[src/rtl/instn_issue_ctrl.sv]
// In-order R-type issue controller: instruction FIFO, head field
// decode and a destination-register scoreboard for hazard blocking.
module instn_issue_ctrl #(
  parameter int         DEPTH    = 4,
  parameter logic [6:0] R_OPCODE = 7'b0110011
) (
  input  logic                     clk,
  input  logic                     rst_n,
  input  logic                     in_valid,
  input  logic [31:0]              in_instrn,
  output logic                     in_ready,
  input  logic                     flush,
  output logic                     iss_valid,
  input  logic                     iss_ready,
  output logic [6:0]               iss_op_code,
  output logic [4:0]               iss_dest_reg,
  output logic [2:0]               iss_fn3,
  output logic [4:0]               iss_src_reg_1,
  output logic [4:0]               iss_src_reg_2,
  output logic [6:0]               iss_fn7,
  input  logic                     wb_valid,
  input  logic [4:0]               wb_rd,
  output logic [31:0]              busy_regs,
  output logic                     stall,
  output logic                     illegal,
  output logic [$clog2(DEPTH):0]   count
);

  localparam int AW = $clog2(DEPTH);
  localparam logic [AW:0] FULL_CNT = (AW+1)'(DEPTH);

  logic [31:0]   mem [DEPTH];
  logic [AW-1:0] wr_ptr;
  logic [AW-1:0] rd_ptr;
  logic [31:0]   head;
  logic [31:0]   busy_nxt;
  logic          empty;
  logic          full;
  logic          legal;
  logic          hz_rs1;
  logic          hz_rs2;
  logic          hz_rd;
  logic          hazard;
  logic          push;
  logic          pop;
  logic          issue;

  assign empty    = (count == '0);
  assign full     = (count == FULL_CNT);
  assign in_ready = !full;
  assign head     = mem[rd_ptr];

  assign iss_op_code   = head[6:0];
  assign iss_dest_reg  = head[11:7];
  assign iss_fn3       = head[14:12];
  assign iss_src_reg_1 = head[19:15];
  assign iss_src_reg_2 = head[24:20];
  assign iss_fn7       = head[31:25];

  assign legal  = (head[6:0] == R_OPCODE);

  // x0 never creates a dependency
  assign hz_rs1 = (iss_src_reg_1 != 5'd0)
               && busy_regs[iss_src_reg_1];
  assign hz_rs2 = (iss_src_reg_2 != 5'd0)
               && busy_regs[iss_src_reg_2];
  assign hz_rd  = (iss_dest_reg != 5'd0)
               && busy_regs[iss_dest_reg];
  assign hazard = hz_rs1 || hz_rs2 || hz_rd;

  assign iss_valid = !empty && legal && !hazard;
  assign stall     = !empty && legal && hazard;
  assign illegal   = !empty && !legal;

  // flush overrides any transfer in the same cycle
  assign push  = in_valid && in_ready && !flush;
  assign issue = iss_valid && iss_ready && !flush;
  assign pop   = issue || (illegal && !flush);

  // Storage array; data words need no reset
  always_ff @(posedge clk) begin
    if (push) begin
      mem[wr_ptr] <= in_instrn;
    end
  end

  // Pointer and occupancy bookkeeping
  always_ff @(posedge clk or negedge rst_n) begin
    if (!rst_n) begin
      wr_ptr <= '0;
      rd_ptr <= '0;
      count  <= '0;
    end else if (flush) begin
      wr_ptr <= '0;
      rd_ptr <= '0;
      count  <= '0;
    end else begin
      if (push) begin
        wr_ptr <= wr_ptr + 1'b1;
      end
      if (pop) begin
        rd_ptr <= rd_ptr + 1'b1;
      end
      unique case ({push, pop})
        2'b10:   count <= count + 1'b1;
        2'b01:   count <= count - 1'b1;
        default: count <= count;
      endcase
    end
  end

  // Scoreboard update: clear on write-back, set on issue
  always_comb begin
    busy_nxt = busy_regs;
    if (wb_valid) begin
      busy_nxt[wb_rd] = 1'b0;
    end
    if (issue) begin
      busy_nxt[iss_dest_reg] = 1'b1;
    end
    busy_nxt[0] = 1'b0;
  end

  // Scoreboard register; survives flush since issued ops still retire
  always_ff @(posedge clk or negedge rst_n) begin
    if (!rst_n) begin
      busy_regs <= '0;
    end else begin
      busy_regs <= busy_nxt;
    end
  end

endmodule
[config.mk]
export PLATFORM = ihp-sg13g2
export DESIGN_NAME = instn_issue_ctrl
export DESIGN_NICKNAME = d
export VERILOG_FILES = /design/src/rtl/instn_issue_ctrl.sv
export SDC_FILE = /design/constraint.sdc
export NUM_CORES = 1
export LEC_CHECK = 0
export BUFFER_PORTS_ARGS = -buffer_cell sg13g2_buf_2
export CAP_MARGIN = 20
export CORE_MARGIN = 18
export CORE_UTILIZATION = 25
export DETAILED_ROUTE_END_ITERATION = 8
export GPL_TIMING_DRIVEN = 0
export HOLD_SLACK_MARGIN = 0.15
export SYNTH_ARGS = -nofsm -noshare
export SYNTH_HDL_FRONTEND = slang
export SYNTH_SLANG_ARGS = --single-unit
[constraint.sdc]
create_clock -name clk -period 3.6 [get_ports clk]
set_input_delay 0.36 -clock clk [delete_from_list [all_inputs] [get_ports clk]]
set_output_delay 0.36 -clock clk [all_outputs]
set_load 0.005 [all_outputs]
==> flow_summary.json, run 1 <==
{
  "status": "complete, but fails checks",
  "violations": "fanout limit",
  "wl_metal4_um": 581,
  "place_congestion": 0.512,
  "fill_cells": 3799,
  "grt_pass1_vias": 6224,
  "wl_metal3_um": 16000,
  "mostFrequentLayoutCells": "dfrbpq_1 (166), mux2_1 (140), tiehi (128)",
  "drt-initial-drc-count": 268,
  "power.leakage_nw": 2660,
  "nWellTaps": 0,
  "rr_endpoint": "busy_regs[30]",
  "fmax_mhz": 304,
  "final_common_cell": "dfrbpq_1",
  "reg2regPathDepth": 14,
  "antenna_found_initial": 0,
  "dieHeight_um": 282,
  "track_usage": 0.0558,
  "io_buffers": 110,
  "period_share": 0.913,
  "cp_slowest_cell": "buf_1",
  "coreArea_mm2": 0.0595,
  "rsz0062_at_grt": "no",
  "yosys_warnings": 1,
  "slew_viol_final": 0,
  "cts_setup_buffers": 0,
  "clock_latency_ns": 0.38,
  "vias": 5789,
  "crit_family": "buffers and inverters",
  "clock_skew_ns": 0.0120,
  "path_buf_inv": 6,
  "core.rowCount": 64,
  "dieArea_mm2": 0.0798,
  "crit_type": "register to output port",
  "postSynthAreaPerCell_um2": 24.5,
  "dpl.hpwl_um": 26700,
  "p_seq_frac": 0.462,
  "synth-main-ff-cell": "dfrbpq_1",
  "ctsHoldBuffers": 0,
  "crit_chain": "buf_16, buf_16, buf_1, mux4_1, buf_8, buf_1, mux2_1, a221oi_1, a22oi_1, nand2_2, nand4_1, nor2b_1, buf_2",
  "drv_cap": 0,
  "wl_per_cell_um": 36.2,
  "numCtsBuffers": 49,
  "ys_ff_latch": 166,
  "drtAntennaViolNets": 0,
  "critPathRequiredTime_ns": 3.24,
  "p_sw_mw": 1.57,
  "clockBufferDepth": 3,
  "vias_per_cell": 6.13,
  "syn2layout_area_growth_pct": 24.4,
  "crit_cells": 13,
  "setup_violations": 0,
  "root_buffer": "buf_8",
  "maxSlewHeadroom": 0.813,
  "switching_share": 0.219,
  "reg2reg_from": "rd_ptr[0]",
  "crit_path_end_kind": "output port",
  "hold_end": "rd_ptr[1]",
  "setup_tns_ns": 0,
  "num_antenna_cells": 0,
  "r2r_slack_ns": 0.51,
  "min_path_type": "input pin to register",
  "p_int_mw": 5.60,
  "powerDensity_mw_per_mm2": 380,
  "path_max_fanout": 8,
  "htree_levels": 5,
  "worst_pin_slew_ns": 0.468,
  "grt_max_degree": 17,
  "slowest_delay_ns": 0.37,
  "drcViolationCount": 0,
  "multi_input_area_mm2": 0.00632,
  "power_mw": 7.18,
  "wl_metal2_um": 17600,
  "cts_sinks": 166,
  "grt_pass1_wl_um": 49400,
  "synth_seq_area_share": 0.535,
  "drive_above_1_share": 0.204,
  "clk_pin_slew_ns": 0.03,
  "report.final.hold_viol_count": 0,
  "synth_area_mm2": 0.0152,
  "clkPwrFrac": 0.272,
  "fanout_violations": 1,
  "ir_drop_uv": 4810,
  "fin_nets": 984,
  "synth_cells": 619,
  "drtPass1Iterations": 4,
  "start_kind": "register",
  "critPathArrivalTime_ns": 2.93,
  "cts_tree": "done",
  "min_period_ns": 3.29,
  "wirelength_um": 34300,
  "final_util": 0.318,
  "die_w_um": 282,
  "hp-start": "flush",
  "overflow": 0,
  "boundaryPins": 114,
  "power_frac_comb": 0.266,
  "ctsResizeCount": 0,
  "ff_latch_area_mm2": 0.00813,
  "start_util": 0.255,
  "synth_cell_types": 33,
  "holdPathStages": 2
}
Yosys cell counts, types with 3 or more instances:
cell type | count | area share
a21oi_1 | 6 | 0.0036
nor2_1 | 19 | 0.0091
o21ai_1 | 66 | 0.039
a221oi_1 | 8 | 0.0076
nand2b_1 | 17 | 0.010
buf_8 | 6 | 0.0093
nor2b_1 | 13 | 0.0078
buf_4 | 8 | 0.0076
nor4_1 | 5 | 0.0036
and2_1 | 3 | 0.0018
nand3b_1 | 8 | 0.0067
nor3_1 | 5 | 0.0030
a21o_1 | 3 | 0.0025
mux2_1 | 140 | 0.17
buf_2 | 10 | 0.0060
dfrbpq_1 | 166 | 0.54
buf_1 | 25 | 0.012
xnor2_1 | 4 | 0.0038
nand3_1 | 7 | 0.0042
nand2_1 | 22 | 0.011
buf_16 | 3 | 0.0090
mux4_1 | 48 | 0.12
a22oi_1 | 3 | 0.0021
nor4_2 | 4 | 0.0057
inv_1 | 9 | 0.0032
worst reg2reg max path, stage delays in order (launching register included):
cell      delay [ns]
dfrbpq_1        0.21
buf_16          0.10
buf_16          0.08
buf_1           0.37
mux4_1          0.37
buf_8           0.11
buf_1           0.19
mux2_1          0.21
a221oi_1        0.14
a22oi_1         0.14
nand2_2         0.06
nand4_1         0.35
nor4_2          0.26
nand2_2         0.23
o21ai_1         0.14
area by class of cell:
type | instances | area share
Tie cell | 129 | 0.0496
Timing Repair Buffer | 144 | 0.0659
Multi-Input combinational cell | 390 | 0.335
Inverter | 9 | 0.00259
Clock buffer | 49 | 0.0796
Buffer | 52 | 0.0353
Clock inverter | 6 | 0.00173
Sequential cell | 166 | 0.431
power by group through the flow:
stage | combinational [mW] | clock (mW) | sequential, mW
4_1_cts | 1.93 | 1.97 | 3.32
3_5_place_dp | 1.93 | 0 | 3.34
6_report | 1.91 | 1.95 | 3.31
2_1_floorplan | 1.39 | 0 | 3.27
3_3_place_gp | 1.86 | 0 | 3.32
5_1_grt | 2.05 | 2.06 | 3.35
worst max-delay path by stage:
stage              start       endpoint  slack (ns)
6_report       rd_ptr[0]          stall        0.31
5_1_grt        rd_ptr[0]      iss_valid        0.03
4_1_cts        rd_ptr[0]          stall        0.20
3_5_place_dp   rd_ptr[0]  busy_regs[30]        0.41
3_3_place_gp   rd_ptr[0]  busy_regs[10]        1.07
2_1_floorplan  rd_ptr[0]   busy_regs[8]        1.67
logic make-up after synthesis:
logic type | after synthesis | synth area share
mux | 188 | 0.288
simple gates | 112 | 0.0697
compound gates | 86 | 0.0553
flops | 166 | 0.535
xor+xnor | 4 | 0.00382
other cells | 2 | 0.000956
buf+inv | 61 | 0.0471
layer usage:
metal / part of all wire / global-route usage / vias up
Metal1: - / - / 2995
Metal2: 0.52 / 0.133 / 2694
Metal3: 0.47 / 0.0941 / 98
Metal4: 0.017 / 0.0000538 / 2
Metal5: 0.00041 / 0 / -
sequential cells by signal, indices dropped and copies added, names as in the netlist:
| signal | cells |
|---|---|
| wr_ptr | 2 |
| busy_regs | 31 |
| count | 3 |
| rd_ptr | 2 |
| mem | 128 |
metrics by stage:
stage / hold slack, ns / cells / setup slack (ns) / area, um2
after CTS: 0.165 / 945 / 0.201 / 18900
after floorplan: 0.299 / 746 / 1.67 / 16100
after global placement: 0.308 / 856 / 1.07 / 17100
after detailed placement: 0.309 / 890 / 0.410 / 17400
after global routing: 0.168 / 945 / 0.0314 / 18900
final: 0.177 / 945 / 0.313 / 18900
Note: power is estimated with default switching activity, not from simulation.
==> inputs of run 2 (changes only) <==
==> constraint.sdc (replaced) <==
create_clock -name clk -period 2.9 [get_ports clk]
set_input_delay 0.29 -clock clk [delete_from_list [all_inputs] [get_ports clk]]
set_output_delay 0.29 -clock clk [all_outputs]
set_load 0.005 [all_outputs]
==> flow_summary.json, run 2 (same netlist as run 1, synthesis figures left out) <==
{
  "htree_levels": 5,
  "drv_cap": 0,
  "final_common_cell": "dfrbpq_1",
  "wl_per_cell_um": 35.0,
  "wl_metal4_um": 399,
  "fill_cells": 3784,
  "syn2layout_area_growth_pct": 28.2,
  "clk_pin_slew_ns": 0.03,
  "crit_start": "rd_ptr[0]",
  "grt_pass1_vias": 6373,
  "top_regs": "mem (128), busy_regs (31), count (3)",
  "violations": "fanout limit",
  "clockBufferDepth": 3,
  "track_usage": 0.0562,
  "design_area_mm2": 0.0195,
  "drtAntennaViolNets": 0,
  "drtPass1Iterations": 4,
  "clock_latency_ns": 0.38,
  "io_buffers": 110,
  "coreArea_mm2": 0.0595,
  "boundaryPins": 114,
  "drt-initial-drc-count": 273,
  "largest_reg_flops": 128,
  "placed_area_mm2": 0.0174,
  "overflow": 0,
  "clock_skew_ns": 0.0105,
  "nWellTaps": 0,
  "fanout_violations": 1,
  "antenna_found_initial": 0,
  "fmax_mhz": 365,
  "reg2reg_from": "rd_ptr[0]",
  "worst_pin_slew_ns": 0.453,
  "drive_above_1_share": 0.203,
  "crit_type": "register to output port",
  "numCtsBuffers": 49,
  "cts_tree": "done",
  "maxSlewHeadroom": 0.819,
  "power.leakage_nw": 2640,
  "rsz0062_at_grt": "no",
  "place_congestion": 0.512,
  "cts_sinks": 166,
  "wirelength_um": 34300,
  "fin_nets": 1020,
  "drcViolationCount": 0,
  "holdPathStages": 4,
  "grt_pass1_wl_um": 50100,
  "r2r_slack_ns": 0.20,
  "critPathRequiredTime_ns": 2.61,
  "critPathArrivalTime_ns": 2.45,
  "wl_metal3_um": 16000,
  "grt_max_degree": 17,
  "min_period_ns": 2.74,
  "slew_viol_final": 0,
  "reg2regPathDepth": 15,
  "status": "complete, but fails checks",
  "mostFrequentLayoutCells": "dfrbpq_1 (166), mux2_1 (140), tiehi (128)",
  "crit_path_end_kind": "output port",
  "wl_metal2_um": 17900,
  "ir_drop_uv": 5660,
  "num_antenna_cells": 0,
  "start_util": 0.255,
  "root_buffer": "buf_8",
  "dieHeight_um": 282,
  "largest_register": "mem",
  "dieArea_mm2": 0.0798,
  "vias_per_cell": 5.98,
  "period_share": 0.946,
  "power_mw": 8.97,
  "start_kind": "register",
  "report.final.hold_viol_count": 0,
  "dpl.hpwl_um": 26700,
  "powerDensity_mw_per_mm2": 461,
  "path_max_fanout": 8,
  "min_path_type": "input pin to register",
  "rr_endpoint": "busy_regs[30]",
  "die_w_um": 282,
  "crit_end": "iss_valid",
  "core.rowCount": 64,
  "vias": 5871,
  "setup_violations": 0
}
[run 2: power breakdown]
group	internal [mW]	switching [mW]
registers	3.91	0.203
logic	1.45	0.985
clock network	1.64	0.776
total	7.00	1.96
[run 2: worst min-delay path by stage]
| stage | startpoint | to |
|---|---|---|
| after floorplan | mem[1][0] | mem[1][0] |
| after global placement | mem[2][11] | mem[2][11] |
| after detailed placement | mem[0][27] | mem[0][27] |
| after CTS | in_valid | count[0] |
| after global routing | in_valid | count[0] |
| final | in_valid | count[0] |
[run 2: layer usage]
| layer | global-route usage | part of all wire |
|---|---|---|
| Metal3 | 0.0944 | 0.46 |
| Metal2 | 0.134 | 0.52 |
| Metal5 | 0 | 0.0014 |
| Metal4 | 0 | 0.012 |
[run 2: repair_timing]
| item | CTS | global route |
|---|---|---|
| resized for setup | 1 | 5 |
| setup buffers | 2 | 1 |
| setup endpoints to repair | 33 | 37 |
| hold endpoints to repair | 129 | 0 |
| hold buffers | 33 | 0 |
[run 2: final cells by class]
type	count	area, um2	area share
plain buffers	52	666	0.0342
clock buffers	49	1500	0.0772
multi-input cells	390	6320	0.325
repair buffers	180	1830	0.0938
tie cells	129	936	0.0481
flip-flops and latches	166	8130	0.418
clock inverters	6	32.7	0.00168
inverters	9	49.0	0.00252
[run 2: critical path: stages (launching register included)]
cell	delay (ns)
dfrbpq_1	0.20
buf_16	0.10
mux4_1	0.22
buf_4	0.14
buf_8	0.09
buf_1	0.27
mux4_1	0.30
nand2b_1	0.05
nand2_1	0.09
nor4_2	0.20
nand4_1	0.16
buf_4	0.12
nor2_1	0.06
buf_2	0.09
[run 2: per-stage QoR]
stage | util | setup WS [ns] | instances | hold slack [ns] | TNS, ns
final | 0.328 | 0.157 | 981 | 0.197 | 0
after global routing | 0.328 | 0.0148 | 981 | 0.184 | 0
after CTS | 0.327 | 0.0118 | 980 | 0.176 | 0
after global placement | 0.288 | 0.375 | 856 | 0.308 | 0
after detailed placement | 0.292 | -0.290 | 890 | 0.309 | -6.91
after floorplan | - | 0.969 | 746 | 0.299 | 0
==> inputs of run 3 (changes only) <==
--- a/config.mk
+++ b/config.mk
@@ -12,6 +12,7 @@
 export DETAILED_ROUTE_END_ITERATION = 8
 export GPL_TIMING_DRIVEN = 0
 export HOLD_SLACK_MARGIN = 0.15
+export RECOVER_POWER = 25
 export SYNTH_ARGS = -nofsm -noshare
 export SYNTH_HDL_FRONTEND = slang
 export SYNTH_SLANG_ARGS = --single-unit
==> flow_summary.json, run 3 (same netlist as run 1, synthesis figures left out) <==
{
  "p_seq_frac": 0.459,
  "min_period_ns": 2.72,
  "worst_slack_ns": 0.177,
  "vias": 5917,
  "core.rowCount": 64,
  "wl_per_cell_um": 34.9,
  "drt-initial-drc-count": 294,
  "mostFrequentLayoutCells": "dfrbpq_1 (166), mux2_1 (140), tiehi (128)",
  "drive_above_1_share": 0.172,
  "clkPwrFrac": 0.270,
  "p_sw_mw": 1.96,
  "cts_sinks": 166,
  "drcViolationCount": 0,
  "final_cells": 981,
  "cts_tree": "done",
  "dpl.hpwl_um": 26700,
  "coreArea_mm2": 0.0595,
  "fill_cells": 3799,
  "clockBufferDepth": 3,
  "power.leakage_nw": 2640,
  "largest_register": "mem",
  "start_kind": "register",
  "drtPass1Iterations": 4,
  "top_regs": "mem (128), busy_regs (31), count (3)",
  "power_mw": 8.96,
  "htree_levels": 5,
  "grt_pass1_wl_um": 50100,
  "io_buffers": 110,
  "p_int_mw": 7.00,
  "status": "complete, but fails checks",
  "rsz0062_at_grt": "no",
  "clock_latency_ns": 0.38,
  "drv_cap": 0,
  "worst_hold_slack_ns": 0.197,
  "crit_type": "register to output port",
  "start_util": 0.255,
  "final_util": 0.327,
  "antenna_found_initial": 0,
  "period_share": 0.939,
  "violations": "fanout limit",
  "numCtsBuffers": 49,
  "overflow": 0,
  "syn2layout_area_growth_pct": 27.9,
  "final_common_cell": "dfrbpq_1",
  "track_usage": 0.0562,
  "dieHeight_um": 282,
  "fmax_mhz": 367,
  "crit_path_end_kind": "output port",
  "critPathArrivalTime_ns": 2.43,
  "setup_tns_ns": 0,
  "design_area_mm2": 0.0194,
  "switching_share": 0.218,
  "worst_pin_slew_ns": 0.453,
  "grt_pass1_vias": 6373,
  "nWellTaps": 0,
  "maxSlewHeadroom": 0.819,
  "setup_violations": 0,
  "clock_skew_ns": 0.0114,
  "ir_drop_uv": 5630,
  "drtAntennaViolNets": 0,
  "powerDensity_mw_per_mm2": 461,
  "ff_latch_area_mm2": 0.00813,
  "critPathRequiredTime_ns": 2.61,
  "placed_area_mm2": 0.0174,
  "fin_nets": 1020,
  "dieArea_mm2": 0.0798,
  "die_w_um": 282,
  "wirelength_um": 34300,
  "power_frac_comb": 0.271,
  "root_buffer": "buf_8",
  "path_max_fanout": 8,
  "place_congestion": 0.512,
  "place_ws_ns": -0.290,
  "grt_max_degree": 17,
  "report.final.hold_viol_count": 0,
  "largest_reg_flops": 128,
  "clk_pin_slew_ns": 0.03,
  "vias_per_cell": 6.03,
  "min_path_type": "input pin to register",
  "boundaryPins": 114,
  "dp.cells": 890,
  "fanout_violations": 1,
  "slew_viol_final": 0,
  "multi_input_area_mm2": 0.00632,
  "num_antenna_cells": 0
}
-- run 3: cell count changes in the layout (fill, tap and decap cells not counted) --
cell | previous run | this run
buf_2 | 124 | 94
buf_1 | 56 | 86
-- run 3: path summary, 6_finish.rpt --
kind	slack (ns)	startpoint	endpoint	depth (start not counted)
setup / recovery	0.18	rd_ptr[0]	iss_valid	13
hold / removal	0.20	in_valid	count[0]	4
setup reg to reg	0.21	rd_ptr[0]	busy_regs[30]	15
hold reg to reg	0.31	mem[1][26]	mem[1][26]	1
max in group asynchronous	2.08	rst_n	busy_regs[21]	4
min in group asynchronous	0.32	rst_n	busy_regs[9]	2
-- run 3: timing repair --
item	CTS	global route
hold endpoints to repair	129	0
resized for setup	1	5
hold buffers	33	0
setup buffers	2	1
endpoints found under the setup margin	33	37
-- run 3: critical path, cell delays in order, from the launching register on --
cell	delay (ns)
dfrbpq_1	0.20
buf_16	0.10
mux4_1	0.22
buf_4	0.13
buf_8	0.09
buf_1	0.26
mux4_1	0.30
nand2b_1	0.05
nand2_1	0.09
nor4_2	0.20
nand4_1	0.15
buf_4	0.12
nor2_1	0.06
buf_2	0.09
-- run 3: power by group through the flow --
stage / sequential, mW / combinational (mW) / clock [mW]
floorplan: 4.07 / 1.72 / 0
global placement: 4.13 / 2.31 / 0
detailed placement: 4.15 / 2.39 / 0
CTS: 4.12 / 2.46 / 2.45
global route: 4.16 / 2.61 / 2.56
finish: 4.11 / 2.43 / 2.42
-- run 3: area by class of cell --
type	count	share of cell area
Tie cell	129	0.0482
Clock buffer	49	0.0775
Timing Repair Buffer	180	0.0913
Inverter	9	0.00252
Clock inverter	6	0.00168
Multi-Input combinational cell	390	0.326
Sequential cell	166	0.419
Buffer	52	0.0343
-- run 3: per-layer routing --
| layer | GRT usage | wire length, um | up-vias |
|---|---|---|---|
| Metal1 | - | - | 3065 |
| Metal5 | 0 | 38 | - |
| Metal2 | 0.134 | 18000 | 2749 |
| Metal3 | 0.0944 | 15900 | 92 |
| Metal4 | 0 | 360 | 11 |
